===== src/rtl/down_counter_timer.sv =====
// Programmable down-counter/timer with one-shot or auto-reload modes,
// a one-cycle terminal-count pulse and a combinational borrow for cascading.
module down_counter_timer #(
    parameter int unsigned WIDTH = 4
) (
    input  logic             clk,
    input  logic             reset,
    input  logic             load,
    input  logic [WIDTH-1:0] load_val,
    input  logic             start,
    input  logic             en,
    input  logic             mode,
    output logic [WIDTH-1:0] q,
    output logic             tc,
    output logic             busy,
    output logic             borrow_out
);

    typedef enum logic [1:0] {
        IDLE = 2'd0,
        RUN  = 2'd1,
        DONE = 2'd2
    } state_t;

    state_t           state;
    state_t           state_nx;
    logic [WIDTH-1:0] reload_reg;
    logic [WIDTH-1:0] reload_nx;
    logic [WIDTH-1:0] q_nx;
    logic             tc_nx;

    always_ff @(posedge clk or negedge reset) begin
        if (!reset) begin
            state      <= IDLE;
            q          <= '0;
            reload_reg <= '0;
            tc         <= 1'b0;
        end else begin
            state      <= state_nx;
            q          <= q_nx;
            reload_reg <= reload_nx;
            tc         <= tc_nx;
        end
    end

    // Priority: load, then start, then counting; tc is only raised on a consumed zero.
    always_comb begin
        state_nx  = state;
        q_nx      = q;
        reload_nx = reload_reg;
        tc_nx     = 1'b0;
        if (load) begin
            q_nx      = load_val;
            reload_nx = load_val;
            state_nx  = IDLE;
        end else if (start) begin
            q_nx     = reload_reg;
            state_nx = RUN;
        end else if (state == RUN && en) begin
            if (q == '0) begin
                tc_nx = 1'b1;
                if (mode) begin
                    q_nx = reload_reg;
                end else begin
                    state_nx = DONE;
                end
            end else begin
                q_nx = q - WIDTH'(1);
            end
        end
    end

    assign busy       = (state == RUN);
    assign borrow_out = en && (state == RUN) && (q == '0);

endmodule


===== config.mk =====
export PLATFORM = asap7
export DESIGN_NAME = down_counter_timer
export DESIGN_NICKNAME = d
export VERILOG_FILES = /design/src/rtl/down_counter_timer.sv
export SDC_FILE = /design/constraint.sdc
export NUM_CORES = 1
export LEC_CHECK = 0
export BUFFER_PORTS_ARGS = -buffer_cell BUFx2_ASAP7_75t_R
export CAP_MARGIN = 10
export CORE_MARGIN = 1
export CORE_UTILIZATION = 52
export CORNER = WC
export CTS_CLUSTER_DIAMETER = 5
export DETAILED_ROUTE_END_ITERATION = 7
export PLACE_DENSITY = 0.78
export SLEW_MARGIN = 40
export SYNTH_ARGS = -nofsm -noshare
export SYNTH_HDL_FRONTEND = slang
export SYNTH_SLANG_ARGS = --single-unit

===== constraint.sdc =====
# times in ps, capacitances in fF
create_clock -name clk -period 410 [get_ports clk]
set_input_delay 61.5 -clock clk [delete_from_list [all_inputs] [get_ports clk]]
set_output_delay 61.5 -clock clk [all_outputs]
set_load 2 [all_outputs]

==> key figures, run 1 <==
Outcome
  • Status: finished clean

CTS
  • CTS max path bufs: 2
  • CTS buffer count: 3
  • Clock Tree Root: BUFx2
  • CTS tree: done
  • Hold_buf cts: 0
  • Worst skew pair latency: 58 ps
  • Htree depth: 1
  • Clk pin slew, worst setup/hold paths: 31 ps
  • Sinks on Clock Net: 11

Die
  • Core footprint: 16.84 um2
  • Starting Density: 54.12%
  • Row cnt: 15
  • Total die area: approximately 38 um2
  • Die H: ~6.2 um
  • Die Wd: 6.186 um
  • Io pins: 17

STA
  • Clock skew: 3.665 ps
  • Fmax: 2585 MHz
  • Final TNS setup: 0 ps
  • Final setup violation count: 0
  • Setup ws final: around 23 ps
  • Worst Tran Pin Value: 88.39 ps
  • Slew Viols, Final: 0
  • Fin crit share: 94.36%
  • Min Clock Period, post-route: 386.9 ps
  • Final hold vios: 0
  • Relative slew slack: 72.38%
  • Unrepaired setup endpoints after global routing: false

Flow run
  • Max_cap viols: 0

Route
  • WL/cell: 1.288 um
  • Detailed Routing Iterations Pass 1: 3
  • Max Used Layer: M5
  • Via count: 649
  • M3 routed WL: 77 um
  • DRC viols: 0
  • Post-Route WL: 161 um
  • M4 wire len: around 14 um
  • Post-DRT Antenna Nets: 0
  • WL M2: 54 um
  • Detailed router's first-iteration violation count: 5
  • Vias per std cell: 5.192

Critical path
  • R2R Setup Slk: 64 ps
  • R2r startpoint: q[1]$_DFFE_PN0P_
  • Cells on worst reg2reg path: 6
  • Setup crit start kind: flop
  • Reg-to-reg endpoint: q[0]$_DFFE_PN0P_
  • CP Class: reg -> out
  • Worst EP arrival: approximately 330 ps
  • Peak fanout along the critical path: 5
  • Required @ worst endpoint: 349 ps
  • Worst Setup End Kind: primary output

Synth
  • Post-synth top cells: DFFASRHQNx1 (11), INVx1 (8), AO21x1 (7)
  • Avg Cell Area, Syn: 0.1424 um2
  • Asr flop ratio synth: 100.0%
  • YS warnings: 1
  • Main synth FF type: DFFASRHQNx1
  • Cell with the most instances after synthesis: DFFASRHQNx1
  • Synth top area cells: DFFASRHQNx1 (46%), AOI21x1 (7.7%), AO21x1 (6.7%)
  • Mapped Cells: 64
  • Library cells used by synthesis: 21
  • Part of the Yosys area used for sequential elements: 45.76%
  • Yosys top cell area share: 45.76%
  • Synth Cell Area: 9.113 um2
  • Seq cells post-synth: 11
  • Synth area leader: DFFASRHQNx1

Global route
  • Vias in the first global route: 668
  • Largest net degree at the start of global routing: 14
  • GRT Total Usage: 5.888%
  • First-pass GRT wire length: 262 um
  • Grt ovf: 0

Placement
  • Port bufs: 16
  • Dpl ws: 45.16 ps
  • Placer Congestion: 0.4809
  • HPWL Detailed: around 130 um

Layout
  • Fill count: 86
  • Antenna diode count: 0
  • Post-layout util: 71.17%
  • NumNets Final: 106
  • Share of layout cells above drive strength 1: between 30% and 40%
  • Layout area overhead: 31.51%

Worst hold path
  • Worst hold-check path type: in -> async

Power
  • Leak: slightly below 0.1 uW
  • Overall power: about 57 uW
  • P per Cell Area: 4768 mW/mm2
  • VDD IR-drop max: 1.470 mV
## area by class of cell
| cell class | count | area [um2] | share of cell area, % |
|---|---|---|---|
| clock buffers | 4 | 0.2916 | 2.433 |
| multi-input cells | 41 | 4.359 | 36.37 |
| tie cells | 11 | 0.4811 | 4.015 |
| inverters | 8 | 0.3499 | 2.920 |
| flip-flops and latches | 11 | 4.170 | 34.79 |
| repair buffers | 20 | 1.458 | 12.17 |
| well taps | 30 | 0.8748 | 7.299 |
## through the flow
step,hold WS [ps],instance area (um2),instances
finish,1.053,11.98,125
CTS,0.4216,11.81,125
detailed placement,72.10,11.37,119
floorplan,33.25,9.550,74
global placement,71.74,11.37,119
global route,0.8798,11.98,125
## worst max-delay path, stage by stage, from the launching register on
cell and delay, ps:
DFFASRHQNx1 91, AND2x2 40, AND5x2 70, AND2x2 36
BUFx2 30
## cells in the final DEF, fill, tap and decap left out
cell type,count
AOI21x1,6
NOR2x1,6
AOI211x1,1
DFFASRHQNx1,11
AND5x2,1
NAND3x1,1
NAND2x1,3
TIEHIx1,11
INVx1,8
OR2x2,3
AO32x1,2
OR3x1,1
XOR2x2,1
AND2x2,3
AO33x2,1
AND3x1,2
BUFx2,24
AND4x1,2
AO21x2,1
AO21x1,7
## timing repair
action	in CTS	in global routing
resized for setup	0	1
setup buffers	2	0
setup endpoints to repair	1	1
## worst max-delay path by stage
stage / end / from / slack, ps
6_report: borrow_out / q[1]$_DFFE_PN0P_ / 23
5_1_grt: borrow_out / q[1]$_DFFE_PN0P_ / 13
4_1_cts: borrow_out / q[1]$_DFFE_PN0P_ / 11
3_5_place_dp: borrow_out / q[1]$_DFFE_PN0P_ / 45
3_3_place_gp: borrow_out / q[1]$_DFFE_PN0P_ / 49
2_1_floorplan: borrow_out / q[1]$_DFFE_PN0P_ / 80
## report_power, final
| part | internal (uW) | total, uW | switching [uW] |
|---|---|---|---|
| clock network | 7.68 | 15.6 | 7.95 |
| registers | 21.3 | 22.9 | 1.54 |
| logic | 8.87 | 18.6 | 9.67 |
## per-layer routing
layer  GRT usage (%)  vias up
M2             11.77      327
M6                 0        0
M4             2.108       15
M1                 -      267
M3             11.15       40
M5             4.202        0
M7                 0        -
## cell families after synthesis
| group | after synthesis | synth area share (%) |
|---|---|---|
| other | 1 | 0.4800 |
| XOR/XNOR | 1 | 1.760 |
| flip-flops | 11 | 45.76 |
| AO/OA/AOI/OAI | 18 | 21.60 |
| AND/OR/NAND/NOR | 22 | 22.56 |
| buffers and inverters | 11 | 7.840 |
Note: power is estimated with default switching activity, not from simulation.
==> run 2, diff against run 1 <==
Settings changed: PLACE_DENSITY 0.78 to not set, PLACE_DENSITY_LB_ADDON set to 0.1.
==> run 2 against run 1 <==
Against the previous run:
- hold slack better by 22 ps
- global-route usage hardly changed
- cell count is 0.80% higher
- non-clock buffer count is 1 higher
- via count is 5.9% higher
- sequential cell count stayed put
- wire length is 1.2% higher
- die area stayed put
- critical path depth stayed put
- register-to-register slack worse by 5 ps
- total power is 0.58% higher
- setup slack worse by 1.1 ps
==> key figures, run 2 (synthesis gave the netlist of run 1 again) <==
Route
  • WL/cell: 1.294 um (+0.44%)
  • Detailed router's first-iteration violation count: 15 (+10)
  • Detailed Routing Iterations Pass 1: 3 (unchanged)
  • Post-Route WL: 163 um (+1.2%)
  • Via count: 687 (+5.9%)
  • Post-DRT Antenna Nets: 0 (unchanged)
  • Vias per std cell: 5.452 (+5.0%)
  • DRC viols: 0 (unchanged)

Layout
  • Most frequent cells in the layout: BUFx2 (25), DFFASRHQNx1 (11), TIEHIx1 (11)
  • Share of layout cells above drive strength 1: 36.46% (+0.67 points)
  • Reg area: 4.170 um2 (unchanged)
  • Multi-input logic area: 4.359 um2 (unchanged)
  • NumNets Final: 107 (+0.94%)
  • Layout area overhead: 32.31%
  • Antenna diode count: 0 (unchanged)
  • Most common cell after layout, fill and taps aside: BUFx2
  • Fill count: 84 (-2.3%)
  • Post-layout util: 71.60% (+0.43 points)

STA
  • Clock skew: 3.871 ps (+0.2067 ps)
  • Final setup violation count: 0 (unchanged)
  • Slew Viols, Final: 0 (unchanged)
  • Unrepaired setup endpoints after global routing: false
  • Fin crit share: 94.63% (+0.27 points)
  • Relative slew slack: 76.16% (+3.8 points)
  • Final TNS setup: 0 ps (unchanged)
  • Hold WS: 22.85 ps (+21.80 ps)
  • Final hold vios: 0 (unchanged)
  • Fmax: 2577 MHz (-0.29%)
  • Worst Tran Pin Value: 76.29 ps (-12.10 ps)
  • Min Clock Period, post-route: 388.0 ps (+1.114 ps)

CTS
  • CTS tree: done
  • CTS max path bufs: 2 (unchanged)
  • Clk pin slew, worst setup/hold paths: 31 ps (about the same)
  • Sinks on Clock Net: 11 (unchanged)
  • Htree depth: 1 (unchanged)
  • Clock Tree Root: BUFx2
  • Worst skew pair latency: 59 ps (about the same)
  • CTS buffer count: 3 (unchanged)

Die
  • Die Wd: 6.186 um (unchanged)
  • Core footprint: 16.84 um2 (unchanged)
  • Io pins: 17 (unchanged)
  • Starting Density: 54.12% (unchanged)
  • Row cnt: 15 (unchanged)
  • Die H: 6.186 um (unchanged)
  • Total die area: 38.27 um2 (unchanged)

Worst hold path
  • Worst hold-check path type: in -> async

Power
  • Leak: 0.1004 uW (+0.95%)
  • Overall power: 57.47 uW (+0.58%)
  • Pint: 37.96 uW (+0.22%)
  • Clock share of power: 27.3% (about the same)
  • Switching share of power: 33.77% (+0.23 points)
  • Logic pwr share: 32.8% (+0.2 points)
  • VDD IR-drop max: 1.463 mV (-0.48%)
  • P per Cell Area: 4766 mW/mm2 (about the same)
  • Seq pwr share: 39.9% (-0.2 points)
  • Psw: 19.41 uW (+1.3%)

Global route
  • Largest net degree at the start of global routing: 12 (-2)
  • Grt ovf: 0 (unchanged)
  • GRT Total Usage: 5.839% (-0.049 points)
  • Vias in the first global route: 641 (-4.0%)
  • First-pass GRT wire length: 257 um (-1.9%)

Critical path
  • CP Class: reg -> out
  • Worst Setup End Kind: primary output
  • R2r startpoint: q[1]$_DFFE_PN0P_
  • Setup crit start kind: flop
  • Worst EP arrival: 327 ps (about the same)
  • CP Launch Point: q[1]$_DFFE_PN0P_
  • Peak fanout along the critical path: 5 (unchanged)
  • Required @ worst endpoint: 349 ps (about the same)

Outcome
  • Status: finished clean

Placement
  • Port bufs: 16 (unchanged)
  • Placer Congestion: 0.5087 (+5.8%)
  • HPWL Detailed: 124 um (-4.1%)

Flow run
  • Max_cap viols: 0 (unchanged)
-- run 2: critical path, stage by stage, from the launching register on --
cell and delay (ps):
DFFASRHQNx1 91, AND2x2 40, AND5x2 70, AND2x2 36
BUFx2 30
-- run 2: power by group through the flow --
stage	Clock (uW)	Combinational [uW]	Sequential, uW
global route	16.9	19.7	23.1
global placement	0	16.8	24.0
finish	15.7	18.8	22.9
detailed placement	0	16.8	24.1
floorplan	0	12.3	24.1
CTS	15.7	18.4	22.9
-- run 2: metal layers --
layer	wire (um)	vias up	track usage, %
M1	-	269	-
M2	53	369	11.36
M3	81	36	11.06
M4	17	13	3.396
M5	10	0	3.121
M6	0	0	0
M7	0	-	0
-- run 2: final cells by class --
type,count,area share (%)
Timing Repair Buffer,21,12.70
Multi-Input combinational cell,41,36.15
Tie cell,11,3.990
Sequential cell,11,34.58
Clock buffer,4,2.418
Inverter,8,2.902
Tap cell,30,7.255
-- run 2: stage by stage --
step / instance area, um2 / instances / setup slack (ps)
5_1_grt: 12.06 / 126 / 11.31
3_5_place_dp: 11.37 / 119 / 44.27
2_1_floorplan: 9.550 / 74 / 79.73
6_report: 12.06 / 126 / 22.00
4_1_cts: 11.81 / 125 / 8.306
3_3_place_gp: 11.37 / 119 / 49.48
-- run 2: timing repair --
action / in CTS / in global routing
hold endpoints to repair: 0 / 11
pin swaps: 0 / 0
setup buffers: 2 / 0
hold buffers: 0 / 1
resized for setup: 0 / 1
setup endpoints to repair: 1 / 1
-- run 2: path summary, 6_finish.rpt --
check	slack (ps)	cells past startpoint	endpoint
min reg2reg	99	1	state[1]$_DFFE_PN0P_
min	23	2	state[1]$_DFFE_PN0P_
max in group asynchronous	361	2	q[2]$_DFFE_PN0P_
max	22	4	borrow_out
max reg2reg	59	6	q[0]$_DFFE_PN0P_
min in group clk	32	2	reload_reg[1]$_DFFE_PN0P_
